**src/rtl/mouse_pkg.sv**
```systemverilog
`default_nettype none
// ============================================================================
// Module   : mouse_pkg
// Brief    : Shared PS/2 mouse definitions (frame states, error codes,
//            frame geometry, default timeout) for the receive and transmit
//            paths. Optional debug counter macro: MOUSE_RX_ERR_COUNT_EN.
// Revision : 1.0 - initial release
// ============================================================================
package mouse_pkg;

    // Frame state encoding
    localparam logic [2:0] ST_IDLE   = 3'd0;
    localparam logic [2:0] ST_DATA   = 3'd1;
    localparam logic [2:0] ST_PARITY = 3'd2;
    localparam logic [2:0] ST_STOP   = 3'd3;
    localparam logic [2:0] ST_DONE   = 3'd4;

    typedef enum logic [2:0] {
        IDLE   = ST_IDLE,
        DATA   = ST_DATA,
        PARITY = ST_PARITY,
        STOP   = ST_STOP,
        DONE   = ST_DONE
    } ps2_state_t;

    // Error code bits reported alongside each byte
    localparam logic [1:0] ERR_NONE   = 2'b00;
    localparam logic [1:0] ERR_PARITY = 2'b01;
    localparam logic [1:0] ERR_STOP   = 2'b10;

    localparam int PS2_FRAME_DATA_BITS    = 8;
    localparam int TIMEOUT_CYCLES_DEFAULT = 50000;

    // Odd parity bit the device should send for a given data byte
    function automatic logic odd_parity(input logic [PS2_FRAME_DATA_BITS-1:0] d);
        return ~(^d);
    endfunction

endpackage
`default_nettype wire

```
**src/rtl/mouse_receiver_if.sv**
```systemverilog
`default_nettype none
// ============================================================================
// Module   : mouse_receiver_if
// Brief    : PS/2 receive-side bundle: pad lines and enable in, received
//            byte with error flags and strobe out. ERROR_COUNT exists only
//            when MOUSE_RX_ERR_COUNT_EN is defined.
// Revision : 1.0 - initial release
// ============================================================================
interface mouse_receiver_if;
    logic       CLK_MOUSE_IN;
    logic       DATA_MOUSE_IN;
    logic       READ_ENABLE;
    logic [7:0] BYTE_READ;
    logic [1:0] BYTE_ERROR_CODE;
    logic       BYTE_READY;
`ifdef MOUSE_RX_ERR_COUNT_EN
    logic [7:0] ERROR_COUNT;
`endif

    // Receiver side
    modport slave (
        input  CLK_MOUSE_IN, DATA_MOUSE_IN, READ_ENABLE,
`ifdef MOUSE_RX_ERR_COUNT_EN
        output ERROR_COUNT,
`endif
        output BYTE_READ, BYTE_ERROR_CODE, BYTE_READY
    );

    // Pad / consumer side
    modport master (
        output CLK_MOUSE_IN, DATA_MOUSE_IN, READ_ENABLE,
`ifdef MOUSE_RX_ERR_COUNT_EN
        input  ERROR_COUNT,
`endif
        input  BYTE_READ, BYTE_ERROR_CODE, BYTE_READY
    );
endinterface
`default_nettype wire

```
**src/rtl/ps2_sync_edge.sv**
```systemverilog
`default_nettype none
// ============================================================================
// Module   : ps2_sync_edge
// Brief    : Two-flop synchroniser for an asynchronous PS/2 pad line with an
//            optional one-cycle falling-edge pulse.
// Revision : 1.0 - initial release
// ============================================================================
module ps2_sync_edge #(
    parameter bit EDGE_EN = 1'b1
) (
    input  wire logic clk_i,
    input  wire logic rst_i,
    input  wire logic async_i,
    output logic      sync_o,
    output logic      fall_o
);
    logic meta_q;
    logic sync_q;

    // Two-stage synchroniser; lines idle high so reset to 1
    always_ff @(posedge clk_i) begin
        if (rst_i) begin
            meta_q <= 1'b1;
            sync_q <= 1'b1;
        end else begin
            meta_q <= async_i;
            sync_q <= meta_q;
        end
    end

    assign sync_o = sync_q;

    generate
        if (EDGE_EN) begin : g_edge
            logic prev_q;

            // Previous synchronised value for falling-edge detection
            always_ff @(posedge clk_i) begin
                if (rst_i) begin
                    prev_q <= 1'b1;
                end else begin
                    prev_q <= sync_q;
                end
            end

            assign fall_o = prev_q & ~sync_q;
        end else begin : g_no_edge
            assign fall_o = 1'b0;
        end
    endgenerate
endmodule
`default_nettype wire

```
**src/rtl/mouse_receiver.sv**
```systemverilog
`default_nettype none
// ============================================================================
// Module   : mouse_receiver
// Brief    : PS/2 device-to-host receiver. Deframes start, 8 data bits LSB
//            first, odd parity and stop; delivers byte, error code and a
//            one-cycle ready strobe. Partial frames are abandoned after
//            TIMEOUT_CYCLES without a PS/2 clock fall.
//            Optional: MOUSE_RX_ERR_COUNT_EN adds a saturating ERROR_COUNT.
// Revision : 1.0 - initial release
// ============================================================================
module mouse_receiver
    import mouse_pkg::*;
#(
    parameter int TIMEOUT_CYCLES = TIMEOUT_CYCLES_DEFAULT,
    parameter int CTR_WIDTH      = 16
) (
    input  wire logic       CLK,
    input  wire logic       RESET,
    mouse_receiver_if.slave bus
);
    localparam int                   c_BITCTR_W = $clog2(PS2_FRAME_DATA_BITS);
    localparam logic [c_BITCTR_W-1:0] c_LAST_BIT = c_BITCTR_W'(PS2_FRAME_DATA_BITS - 1);
    localparam logic [CTR_WIDTH-1:0]  c_TMO_LAST = CTR_WIDTH'(TIMEOUT_CYCLES - 1);

    logic clk_fall;
    logic clk_sync_unused;
    logic data_sync;
    logic data_fall_unused;

    ps2_sync_edge #(.EDGE_EN(1'b1)) u_clk_sync (
        .clk_i   (CLK),
        .rst_i   (RESET),
        .async_i (bus.CLK_MOUSE_IN),
        .sync_o  (clk_sync_unused),
        .fall_o  (clk_fall)
    );

    ps2_sync_edge #(.EDGE_EN(1'b0)) u_data_sync (
        .clk_i   (CLK),
        .rst_i   (RESET),
        .async_i (bus.DATA_MOUSE_IN),
        .sync_o  (data_sync),
        .fall_o  (data_fall_unused)
    );

    ps2_state_t                     state_q;
    logic [c_BITCTR_W-1:0]          bitctr_q;
    logic [PS2_FRAME_DATA_BITS-1:0] shift_q;
    logic                           parity_q;
    logic                           stop_q;
    logic [CTR_WIDTH-1:0]           tmo_q;
    logic [7:0]                     byte_read_q;
    logic [1:0]                     byte_err_q;
    logic                           byte_ready_q;
    logic [1:0]                     byte_err_d;
    logic                           tmo_abort;

    // Error code for the frame currently held in the shift/parity/stop regs
    assign byte_err_d = ((parity_q != odd_parity(shift_q)) ? ERR_PARITY : ERR_NONE)
                      | (stop_q ? ERR_NONE : ERR_STOP);

    // A fall always takes priority over the terminal timeout count
    assign tmo_abort = (state_q == DATA || state_q == PARITY || state_q == STOP)
                     && !clk_fall && (tmo_q == c_TMO_LAST);

    // Frame FSM with timeout counter and registered outputs
    always_ff @(posedge CLK) begin
        if (RESET) begin
            state_q      <= IDLE;
            bitctr_q     <= '0;
            shift_q      <= '0;
            parity_q     <= 1'b0;
            stop_q       <= 1'b0;
            tmo_q        <= '0;
            byte_read_q  <= 8'h00;
            byte_err_q   <= ERR_NONE;
            byte_ready_q <= 1'b0;
        end else begin
            byte_ready_q <= 1'b0;
            case (state_q)
                IDLE: begin
                    tmo_q <= '0;
                    if (clk_fall && !data_sync && bus.READ_ENABLE) begin
                        state_q  <= DATA;
                        bitctr_q <= '0;
                    end
                end
                DATA, PARITY, STOP: begin
                    if (clk_fall) begin
                        tmo_q <= '0;
                        if (state_q == DATA) begin
                            shift_q[bitctr_q] <= data_sync;
                            bitctr_q          <= bitctr_q + c_BITCTR_W'(1);
                            if (bitctr_q == c_LAST_BIT) begin
                                state_q <= PARITY;
                            end
                        end else if (state_q == PARITY) begin
                            parity_q <= data_sync;
                            state_q  <= STOP;
                        end else begin
                            stop_q  <= data_sync;
                            state_q <= DONE;
                        end
                    end else if (tmo_abort) begin
                        state_q <= IDLE;
                    end else if (tmo_q != '1) begin
                        tmo_q <= tmo_q + CTR_WIDTH'(1);
                    end
                end
                DONE: begin
                    byte_read_q  <= shift_q;
                    byte_err_q   <= byte_err_d;
                    byte_ready_q <= 1'b1;
                    state_q      <= IDLE;
                end
                default: begin
                    state_q <= IDLE;
                end
            endcase
        end
    end

    assign bus.BYTE_READ       = byte_read_q;
    assign bus.BYTE_ERROR_CODE = byte_err_q;
    assign bus.BYTE_READY      = byte_ready_q;

`ifdef MOUSE_RX_ERR_COUNT_EN
    logic [7:0] errcnt_q;

    // Saturating count of errored bytes and timeout aborts
    always_ff @(posedge CLK) begin
        if (RESET) begin
            errcnt_q <= 8'h00;
        end else if (((state_q == DONE) && (byte_err_d != ERR_NONE)) || tmo_abort) begin
            if (errcnt_q != 8'hFF) begin
                errcnt_q <= errcnt_q + 8'h01;
            end
        end
    end

    assign bus.ERROR_COUNT = errcnt_q;
`endif
endmodule
`default_nettype wire

```
**src/flat_wrapper.sv**
```systemverilog
// flat-port wrapper written by rule: the top's interface ports become plain ports
module mouse_receiver_flat import mouse_pkg::*;
#(
    parameter int TIMEOUT_CYCLES = TIMEOUT_CYCLES_DEFAULT,
    parameter int CTR_WIDTH      = 16
)
  (CLK, RESET, bus_CLK_MOUSE_IN, bus_DATA_MOUSE_IN, bus_READ_ENABLE, bus_BYTE_READ, bus_BYTE_ERROR_CODE, bus_BYTE_READY);
  mouse_receiver_if bus_i ();
  input  wire logic CLK;
  input  wire logic RESET;
  input wire logic [$bits(bus_i.CLK_MOUSE_IN)-1:0] bus_CLK_MOUSE_IN;
  input wire logic [$bits(bus_i.DATA_MOUSE_IN)-1:0] bus_DATA_MOUSE_IN;
  input wire logic [$bits(bus_i.READ_ENABLE)-1:0] bus_READ_ENABLE;
  output wire logic [$bits(bus_i.BYTE_READ)-1:0] bus_BYTE_READ;
  output wire logic [$bits(bus_i.BYTE_ERROR_CODE)-1:0] bus_BYTE_ERROR_CODE;
  output wire logic [$bits(bus_i.BYTE_READY)-1:0] bus_BYTE_READY;
  assign bus_i.CLK_MOUSE_IN = bus_CLK_MOUSE_IN;
  assign bus_i.DATA_MOUSE_IN = bus_DATA_MOUSE_IN;
  assign bus_i.READ_ENABLE = bus_READ_ENABLE;
  assign bus_BYTE_READ = bus_i.BYTE_READ;
  assign bus_BYTE_ERROR_CODE = bus_i.BYTE_ERROR_CODE;
  assign bus_BYTE_READY = bus_i.BYTE_READY;
  mouse_receiver #(.TIMEOUT_CYCLES(TIMEOUT_CYCLES), .CTR_WIDTH(CTR_WIDTH)) u_core (.CLK(CLK), .RESET(RESET), .bus(bus_i));
endmodule
```
**config.mk**
```make
export PLATFORM = ihp-sg13g2
export DESIGN_NAME = mouse_receiver_flat
export DESIGN_NICKNAME = d
export VERILOG_FILES = /design/src/rtl/mouse_pkg.sv /design/src/rtl/mouse_receiver_if.sv /design/src/rtl/ps2_sync_edge.sv /design/src/rtl/mouse_receiver.sv /design/src/flat_wrapper.sv
export SDC_FILE = /design/constraint.sdc
export NUM_CORES = 1
export LEC_CHECK = 0
export ABC_CLOCK_PERIOD_IN_PS = 1700
export BUFFER_PORTS_ARGS = -buffer_cell sg13g2_buf_2
export CORE_MARGIN = 17
export CORE_UTILIZATION = 25
export DETAILED_ROUTE_END_ITERATION = 10
export PLACE_DENSITY = 0.39
export SETUP_SLACK_MARGIN = 0.1
export SYNTH_ARGS = -nofsm -noshare
export SYNTH_HDL_FRONTEND = slang
export SYNTH_HIERARCHICAL = 1
export SYNTH_SLANG_ARGS = --single-unit
```
**constraint.sdc**
```tcl
create_clock -name CLK -period 1.7 [get_ports CLK]
set_clock_uncertainty 0.05 [all_clocks]
set_input_delay 0.255 -clock CLK [delete_from_list [all_inputs] [get_ports CLK]]
set_output_delay 0.255 -clock CLK [all_outputs]
set_load 0.005 [all_outputs]
```
======== Word-level counts from Yosys, hierarchy flattened ========
Cells that the tools add are included.
word-level totals
  input port bits ......................... 5
  bits in registers ....................... 48
  word-level logic and storage cells ...... 79
  output and inout port bits .............. 11
cells by class
  order comparisons ....................... 2
  add/subtract/negate cells ............... 2
  equality and inequality tests ........... 15
  reduce and logical (&&, ||, !) cells .... 19
  muxes and demuxes ....................... 21
  bitwise gates (word level) .............. 6
operators with widths
  operator                                                                             number
  16-bit two-way mux                                                                   3
  16-bit case mux with 2 select lines                                                  1
  3-bit two-way mux                                                                    9
  16-bit by 1-bit adder with 16-bit output, second input constant                      1
  16-bit equality test, second input constant                                          1
  16-bit != test, second input constant                                                1
  3-bit case mux with 2 select lines                                                   2
  4-bit AND reduction                                                                  3
  3-bit AND reduction                                                                  3
  8-bit bitwise mux                                                                    1
  8-bit XOR reduction                                                                  1
  3-bit by 2-bit equality test with 1-bit output, second input constant                2
  3-bit equality test, second input constant                                           2
  2-bit by 1-bit != test with 1-bit output, second input constant                      3
  3-bit by 1-bit != test with 1-bit output, second input constant                      2
  1-bit logical AND                                                                    5
  3-bit by 4-bit < comparator with 1-bit output, second input constant                 1
  4-bit != test, second input constant                                                 1
  1-bit inverter                                                                       4
  3-bit by 1-bit adder with 3-bit output, second input constant                        1
  1-bit demux with 3-bit select                                                        1
  3-bit by 1-bit equality test with 1-bit output, second input constant                1
  3-bit by 1-bit greater-or-equal comparator with 1-bit output, second input constant  1
  3-bit logical NOT                                                                    1
  10 further kinds                                                                     14

======== Longest topological paths before layout ========
Gate-level depths: netlist of run 1.
  word-level depth ........................ 8
  mapped depth ............................ 8
  depth with buffers taken out ............ 6

======== By module ========
The synthesis of run 1 kept the hierarchy.
by module, submodules not included
  module                              cells an instance  instances  area an instance (µm²)  sequential area each (µm²)
  mouse_receiver                      259                1          4184.0                  2106.5
  ps2_sync_edge (u_core.u_clk_sync)   8                  1          190.5                   147.0
  ps2_sync_edge (u_core.u_data_sync)  7                  1          137.9                   98.0

======== Worst setup path after synthesis of run 1 ========
OpenSTA, ideal clock, no wires.
  kind .................................... reg-to-reg
  start ................................... reg u_core.u_clk_sync.g_edge.prev_q
  end ..................................... reg u_core.shift_q[4]
  period minus slack after synthesis ...... 1.313 ns
  arrival ................................. 1.146 ns
  path buffers ............................ 1
  setup time .............................. 0.117 ns
  stages on the path, launching flop included .. 8
  data required time ...................... 1.533 ns
  path slack .............................. 0.387 ns
  cells stage by stage .................... dfrbpq_1 nor2b_1 buf_8 nand3b_1 nor3_1 nand3_1 mux2_1 and2_1
between the ends
  longest elaborated chain between the ends .. 2
RTL lines
  what                             RTL line              RTL
  from (decl)                      ps2_sync_edge.sv:35   logic prev_q;
  from (signal assigned)           ps2_sync_edge.sv:42   prev_q <= sync_q;
  1-bit bitwise AND                ps2_sync_edge.sv:46   assign fall_o = prev_q & ~sync_q;
  via u_core.clk_fall              mouse_receiver.sv:25  logic clk_fall;
  3-bit AND reduction (no line)    n/a
  to (signal, indexed assignment)  mouse_receiver.sv:92  shift_q[bitctr_q] <= data_sync;
  to (decl)                        mouse_receiver.sv:48  logic [PS2_FRAME_DATA_BITS-1:0] shift_q;
The timed path passes the listed nets, and every way through them passes these cells.
A chain may end at the register's enable or synchronous reset.

======== Worst setup path in the final report of run 1 ========
  start ................................... reg u_core.u_clk_sync.g_edge.prev_q
  end ..................................... reg u_core.shift_q[6]
The elaborated chain is that of the path after synthesis.

==> metrics, run 1 <==
pins over their fanout limit=0; Worst Path Max Fanout=5; Die Y=168 um; Worst-Skew Late Latency=roughly 0.23 ns; Arr. time, crit path=approximately 1.5 ns; setup TNS=0 ns; WL final=7700 um; Final nets=358; post-place setup slack=roughly 0.25 ns; post-route cell area=5150 um^2; fin crit share=81.6%; largest net degree at the start of global routing=9; postcts setup bufs=0; Period minus WS final=~1.4 ns; Clock Power Share=about a fifth; CP Capture Type=flop; HPWL after DPL=5740 um; crit-path max cell delay=0.28 ns; Filler cells=1183; Die Area=28300 um^2; part of the power in registers=71.4%; Initial Util=26.2%; Slew headroom=87.6%; Psw=~0.39 mW; P&R area growth vs syn=14.5%; WL Metal3=between 3000 and 4000 um; RSZ-0062 raised after global routing=false; Syn Area/Cell=approximately 17 um^2; Metal2 Routed Length=4220 um; antenna violations before repair=0; CP Class=reg2reg; switching share of power=17.8%; worst hold start=bus_CLK_MOUSE_IN; clock-pin slew on the worst setup and hold paths=around 0.05 ns; Placed Area=5020 um^2; critical path, cell by cell=nor2b_1, nand3b_1, nor3_1, nand3_1, mux2_1, and2_1; First-pass DRT Iterations=4; Vias=1950; core area=17100 um^2; GRT Util Overall=4.00%; share of layout cells above drive strength 1=7.69%; Gate Count Post-Synth=272; Yosys Warn Count=6; Slew Limit Fails=0; internal power=1.80 mW; site row count=34; total CTS buffers=9; final worst slack=0.312 ns; Worst EP required=1.77 ns; total power=2.19 mW; first-pass GRT wire length=between 10000 and 15000 um; # IOs=16; ANT nets after route=0; initial DRC count=45; power density over the cells=425 nW/um^2; gp weighted congestion=0.436; Clock Tree Buf Depth=2; Comb power frac=8.1%; Metal4 wire length=between 20 and 30 um; vias in the first global route=2086; Die W=168 um; r2r startpoint=u_core/u_clk_sync/g_edge.prev_q; Port Buffer Count=15; Crit. Startpoint=u_core/u_clk_sync/g_edge.prev_q; slowest CP cell=nor3_1; Vias/cell=5.56; CTS Sinks=48; Tapcells=0; FMAX=0.721 GHz; Max H-tree Level=3; Final Hold Vio Count=0; Lkg Pwr=756 nW; CTS tree=done; synthesized area=4500 um^2; total grt overflow=0; outcome=completed; diodes inserted=0; Finish-stage setup viols=0; worst IR drop on VDD=1.97 mV; Max Cap Viol=0; CP startpoint kind=flop; Worst-Margin Slew=0.311 ns; Routed WL per cell=21.9 um; DRC viols=0; Hold Path Class=in2reg; Root Driver=buf_4
sequential cells by signal, indices dropped and copies added, names as in the netlist, 2 cells and up:
register                    count
u_core/bitctr_q                 3
u_core/bus.BYTE_ERROR_CODE      2
u_core/bus.BYTE_READ            8
u_core/shift_q                  8
u_core/state_q                  3
u_core/tmo_q                   16
metrics by stage:
step / cells / hold WS, ns / util, %
2_1_floorplan: 317 / 0.216 / -
3_3_place_gp: 342 / 0.220 / 29.3
3_5_place_dp: 342 / 0.221 / 29.3
4_1_cts: 351 / 0.117 / 30.0
5_1_grt: 351 / 0.0971 / 30.0
6_report: 351 / 0.137 / 30.0
placed cells by master (no fill, tap or decap):
| cell | instances |
|---|---|
| nor3_1 | 11 |
| nor2b_1 | 3 |
| tiehi | 48 |
| buf_2 | 16 |
| nand3_1 | 24 |
| nor2_1 | 24 |
| xnor2_1 | 7 |
| and2_1 | 13 |
| and4_1 | 2 |
| and3_1 | 1 |
| a21oi_1 | 22 |
| buf_4 | 9 |
| a221oi_1 | 4 |
| o21ai_1 | 9 |
| dfrbpq_1 | 48 |
| nand3b_1 | 3 |
| nand2b_1 | 3 |
| nor4_2 | 1 |
| nor2_2 | 1 |
| mux2_1 | 10 |
| buf_1 | 19 |
| nand4_1 | 11 |
| xor2_1 | 4 |
| nand2_1 | 32 |
| a21o_1 | 5 |
| nor4_1 | 4 |
| or2_1 | 8 |
| inv_1 | 9 |
worst max-delay path: cells and delay by family (launching register included):
family	cells	cell delay, ns
AND/OR/NAND/NOR	5	0.89
multiplexers	1	0.16
flip-flops	1	0.17
worst paths after layout:
path / end / slack, ns / cells past startpoint
hold reg to reg: u_core/u_data_sync/sync_o / 0.24 / 1
setup / recovery: u_core/shift_q[6] / 0.31 / 6
setup reg to reg: u_core/shift_q[6] / 0.31 / 6
hold / removal: u_core/u_clk_sync/meta_q / 0.14 / 2
layer usage:
layer / up-vias / part of all wire, % / global-route usage, %
Metal5: - / 0 / 0
Metal1: 1092 / - / -
Metal4: 0 / 0.36 / 0
Metal3: 10 / 45 / 6.70
Metal2: 848 / 55 / 9.60
power groups by stage:
stage	registers (mW)	logic, mW	clock network (mW)
detailed placement	1.58	0.177	0
global placement	1.58	0.180	0
global route	1.56	0.204	0.523
CTS	1.56	0.178	0.479
finish	1.56	0.178	0.448
floorplan	1.58	0.131	0
what timing repair did:
action / 4_1_cts / 5_1_grt
setup endpoints to repair: 0 / 1
gates resized for setup: 0 / 1
hold buffers: 0 / 0
area by class of cell:
| type | count | area (um^2) | share of cell area, % |
|---|---|---|---|
| Timing Repair Buffer | 35 | 283 | 5.49 |
| Clock buffer | 9 | 131 | 2.54 |
| Sequential cell | 48 | 2350 | 45.6 |
| Inverter | 9 | 49.0 | 0.951 |
| Tie cell | 48 | 348 | 6.76 |
| Multi-Input combinational cell | 202 | 1990 | 38.6 |
Note: power is estimated with default switching activity, not from simulation.
==> run 2: changes to the inputs <==
--- a/config.mk
+++ b/config.mk
@@ -5,7 +5,8 @@
 export SDC_FILE = /design/constraint.sdc
 export NUM_CORES = 1
 export LEC_CHECK = 0
-export ABC_CLOCK_PERIOD_IN_PS = 1700
+export ABC_AREA = 1
+export ABC_CLOCK_PERIOD_IN_PS = 1400
 export BUFFER_PORTS_ARGS = -buffer_cell sg13g2_buf_2
 export CORE_MARGIN = 17
 export CORE_UTILIZATION = 25
==> constraint.sdc (replaced) <==
create_clock -name CLK -period 1.4 [get_ports CLK]
set_clock_uncertainty 0.05 [all_clocks]
set_input_delay 0.21 -clock CLK [delete_from_list [all_inputs] [get_ports CLK]]
set_output_delay 0.21 -clock CLK [all_outputs]
set_load 0.005 [all_outputs]
==> run 2 against run 1 <==
Net effect:
- area after synthesis is 0.28% higher
- fmax is 2.8% lower
- worst hold slack worse by 0.058 ns
- largest power group unchanged
- via count is 12% higher
- global-route usage hardly changed
- the run now ends with setup timing unresolved
- critical path depth is 5 higher
- total power is 49% higher
- clock-buffer cell count is 7 higher
- final cell count is 20% higher
==> metrics, run 2 <==
RSZ-0062 raised after global routing=true; DRC viols=0; HPWL after DPL=5910 um; Max H-tree Level=3; Worst R2R Setup Slack=-0.03 ns; Syn Area/Cell=approximately 15 um^2; Slew Limit Fails=0; Yosys Warn Count=6; share of layout cells above drive strength 1=22.3%; crit-path max cell delay=0.19 ns; Period minus WS final=1.43 ns; Arr. time, crit path=1.49 ns; initial DRC count=81; Max Cap Viol=0; total grt overflow=0; synthesized area=4510 um^2; worst IR drop on VDD=about 4.5 mV; Slew headroom=between 90% and 100%; antenna violations before repair=0; total CTS buffers=9; diodes inserted=0; Final Hold Vio Count=0; vias in the first global route=2351; Final Instance Count excl. Fillers=421; Routed WL per cell=~19 um; Vias/cell=5.17; Gate Count Post-Synth=297; Die W=168 um; WL final=7950 um; GRT Util Overall=under 10%; Placed Cells=between 300 and 400; critical path, cell by cell=nand3_1, nor3_2, nand4_1, buf_4, nor3_2, nand4_1, nand2_2, buf_2, buf_8, nand3_1, a21oi_1; Worst-Skew Late Latency=roughly 0.23 ns; ANT nets after route=0; Root Driver=buf_4; final worst slack=-0.0274 ns; Lkg Pwr=762 nW; slowest CP cell=dfrbpq_2; failing checks=setup timing; Finish-stage setup viols=8; Core Util, Final=about a third; CP Class=reg2reg; Hold Path Class=in2reg; P&R area growth vs syn=26.1%; outcome=complete, but fails checks; Worst-Margin Slew=0.226 ns; flip-flop count of the largest register after layout=16; Die Y=168 um; Worst Path Max Fanout=5; Final nets=between 400 and 500; core area=17700 um^2; CP startpoint kind=flop; CTS Sinks=48; gp weighted congestion=0.453; Vias=2176; CP Capture Type=flop; FMAX=0.701 GHz; most frequent cells in the layout=buf_1 (54), tiehi (48), dfrbpq_1 (45); # IOs=16; fin crit share=102%; Tapcells=0; pins over their fanout limit=0; first-pass GRT wire length=13000 um; CP bufs+invs=3; CTS tree=done; commonest non-fill, non-tap cell in the layout=buf_1; clock-pin slew on the worst setup and hold paths=approximately 0.05 ns; Biggest register=u_core/tmo_q; Initial Util=25.5%; Clock Tree Buf Depth=2; Die Area=28300 um^2; critical path's top delay family=simple AND/OR/NAND/NOR gates; Worst EP required=1.46 ns; largest net degree at the start of global routing=9; site row count=35; power density over the cells=572 nW/um^2; First-pass DRT Iterations=4; Port Buffer Count=15
-- run 2: per-layer routing --
layer | GRT usage [%] | share of wire, % | wire length, um | vias to the layer above
Metal1 | - | - | - | 1213
Metal2 | 9.18 | 51 | 4040 | 949
Metal3 | 7.07 | 48 | 3850 | 14
Metal4 | 0 | 0.72 | 57 | 0
Metal5 | 0 | 0 | 0 | -
-- run 2: worst paths after layout --
kind | cells past startpoint | to | from
setup / recovery | 11 | u_core/tmo_q[13] | u_core/tmo_q[0]
hold / removal | 3 | u_core/u_data_sync/meta_q | bus_DATA_MOUSE_IN
setup reg to reg | 11 | u_core/tmo_q[13] | u_core/tmo_q[0]
hold reg to reg | 1 | u_core/bus.BYTE_ERROR_CODE[1] | u_core/stop_q
-- run 2: worst min-delay path, cell delays in order --
cell,delay [ns]
buf_2,0.06
inv_2,0.03
nand2_2,0.03
-- run 2: cell type report --
class | count | area, um^2
clock buffers | 16 | 181
fillers | 1222 | 12000
inverters | 46 | 290
multi-input cells | 192 | 1930
flip-flops and latches | 48 | 2360
tie cells | 48 | 348
repair buffers | 71 | 579
-- run 2: timing repair --
| item | 4_1_cts | 5_1_grt |
|---|---|---|
| setup buffers | 6 | 10 |
| setup endpoints to repair | 24 | 29 |
| hold buffers | 0 | 0 |
| pin swaps | 7 | 9 |
| resized for setup | 9 | 22 |
-- run 2: power by group --
group	total (mW)	switching [mW]	internal (mW)
clock	0.620	0.327	0.293
combinational	0.692	0.448	0.244
sequential	1.94	0.0235	1.92
total	3.25	0.798	2.46
-- run 2: through the flow --
step	TNS, ns	power, mW	area, um^2	setup slack [ns]	hold WS (ns)
final	-0.148	3.25	5690	-0.0274	0.0793
after floorplan	0	2.34	4880	0.0519	0.200
after CTS	-0.0946	3.24	5510	-0.0253	0.0659
after global routing	-2.33	3.43	5690	-0.171	0.0533
after global placement	-0.00251	2.55	5250	-0.00251	0.208
after detailed placement	-0.0527	2.54	5250	-0.0185	0.213
==> run 3: changes to the inputs <==
--- a/config.mk
+++ b/config.mk
@@ -7,11 +7,12 @@
 export LEC_CHECK = 0
 export ABC_AREA = 1
 export ABC_CLOCK_PERIOD_IN_PS = 1400
-export BUFFER_PORTS_ARGS = -buffer_cell sg13g2_buf_2
 export CORE_MARGIN = 17
 export CORE_UTILIZATION = 25
+export CTS_CLUSTER_DIAMETER = 40
 export DETAILED_ROUTE_END_ITERATION = 10
-export PLACE_DENSITY = 0.39
+export DONT_BUFFER_PORTS = 1
+export PLACE_DENSITY_LB_ADDON = 0.05
 export SETUP_SLACK_MARGIN = 0.1
 export SYNTH_ARGS = -nofsm -noshare
 export SYNTH_HDL_FRONTEND = slang
==> run 3 against run 2 <==
Net effect:
- sequential cell count unchanged
- register-to-register slack improved by 0.07 ns
- combinational power decreased by 3%
- non-clock buffer count decreased by 7
- routed wire length increased by 4.7%
- highest routed layer unchanged
- global-route usage increased by 0.15 points
- the run ends with hold timing unresolved
==> metrics, run 3 (synthesized netlist as in run 2, its figures left out) <==
HPWL after DPL=between 6000 and 7000 um; total power=3.23 mW; Lkg Pwr=about 770 nW; core area=17700 um^2; Global Route Metal3 Usage=7.44%; DRC viols=0; First-pass DRT Iterations=4; Final Instance Count excl. Fillers=413; first-pass GRT wire length=approximately 13000 um; CTS tree=done; worst IR drop on VDD=5.17 mV; FMAX=0.736 GHz; site row count=35; Finish-stage setup viols=0; Hold Path Class=in2reg; Clock Tree Buf Depth=2; Metal4 GRT Util=0.0804%; Die Area=28300 um^2; Root Driver=buf_4; Slew headroom=about nine tenths; Slew Limit Fails=0; vias in the first global route=2231; WL final=8320 um; fin crit share=97.0%; Worst-Skew Late Latency=0.24 ns; P&R area growth vs syn=23.8%; Max Cap Viol=0; Metal2 GRT Util=9.33%; Vias=~2100; total CTS buffers=9; initial DRC count=between 70 and 80; Initial Util=25.5%; CP startpoint kind=flop; pins over their fanout limit=0; crit-path max cell delay=0.19 ns; Tapcells=0; slowest CP cell=dfrbpq_2; Die W=between 150 and 200 um; total grt overflow=0; gp weighted congestion=0.451; Die Y=168 um; flip-flop count of the largest register after layout=16; Worst EP required=1.47 ns; Biggest register=u_core/tmo_q; Final Hold Vio Count=18; GRT busiest layer=Metal2; worst hold slack=-0.0235 ns; Worst Path Max Fanout=3; most frequent cells in the layout=buf_1 (59), tiehi (48), dfrbpq_1 (45); GRT Util Overall=4.16%; post-route cell area=roughly 5600 um^2; CP Class=reg2reg; Port Buffer Count=0; Placed Area=5110 um^2; # IOs=16; ANT nets after route=0; critical path's top delay family=simple AND/OR/NAND/NOR gates; critical path, cell by cell=nand3_1, nor3_2, nand4_1, buf_2, nor2_1, inv_2, nor2_2, nand3_1, nor2_2, a21oi_1, nor2_2; largest net degree at the start of global routing=23; power density over the cells=579 nW/um^2; Worst-Margin Slew=about 0.22 ns; share of layout cells above drive strength 1=16.5%; Final nets=414; commonest non-fill, non-tap cell in the layout=buf_1; diodes inserted=0; clock-pin slew on the worst setup and hold paths=roughly 0.050 ns; Period minus WS final=between 1 and 1.5 ns; CP Capture Type=flop; outcome=complete, but fails checks; Placed Cells=375; CP bufs+invs=2; antenna violations before repair=0; Core Util, Final=31.5%; Vias/cell=5.19; Crit path top cell by count=nor2_2; RSZ-0062 raised after global routing=true; # hold bufs at CTS=5; CTS Sinks=48; Max H-tree Level=3; Arr. time, crit path=1.43 ns; failing checks=hold timing; Routed WL per cell=20.1 um
-- run 3: worst reg2reg max path: cells and delay by family, from the launching register on --
kind	cells	stage delay, ns
compound gates	1	0.09
buf+inv	2	0.16
simple gates	8	0.75
flops	1	0.19
-- run 3: per-stage QoR --
step	TNS, ns	hold WS, ns	setup WS [ns]
finish	0	-0.0235	0.0416
global route	-2.20	-0.0464	-0.158
CTS	0	-0.0251	0.0104
detailed placement	-0.0130	0.212	-0.0130
global placement	-0.00306	0.210	-0.00306
floorplan	0	0.200	0.0519
-- run 3: final timing paths --
| path | slack, ns | to | depth (start not counted) | startpoint |
|---|---|---|---|---|
| worst max-delay path | 0.04 | u_core/tmo_q[14] | 11 | u_core/tmo_q[0] |
| worst min-delay path | -0.02 | u_core/tmo_q[8] | 1 | RESET |
| worst max register to register | 0.04 | u_core/tmo_q[14] | 11 | u_core/tmo_q[0] |
| worst min register to register | 0.23 | u_core/u_data_sync/sync_o | 2 | u_core/u_data_sync/meta_q |
-- run 3: routing by layer --
| layer | vias up | wire length, um |
|---|---|---|
| Metal4 | 0 | 154 |
| Metal2 | 915 | 4080 |
| Metal5 | - | 0 |
| Metal3 | 29 | 4080 |
| Metal1 | 1198 | - |
-- run 3: final cells by class --
type                            count  area (um^2)
Clock buffer                       15          174
Inverter                           46          283
Timing Repair Buffer               64          526
Tie cell                           48          348
Sequential cell                    48         2360
Fill cell                        1203        12100
Multi-Input combinational cell    192         1900
-- run 3: report_power, final --
part | switching, mW | internal, mW | total, mW
combinational | 0.440 | 0.233 | 0.673
sequential | 0.0222 | 1.92 | 1.94
clock | 0.335 | 0.285 | 0.621
-- run 3: what timing repair did --
action                                  4_1_cts  5_1_grt
setup buffers                                 8       10
pin swaps                                     4        7
endpoints found under the hold margin        22       18
gates resized for setup                      10       12
endpoints found under the setup margin       24       27
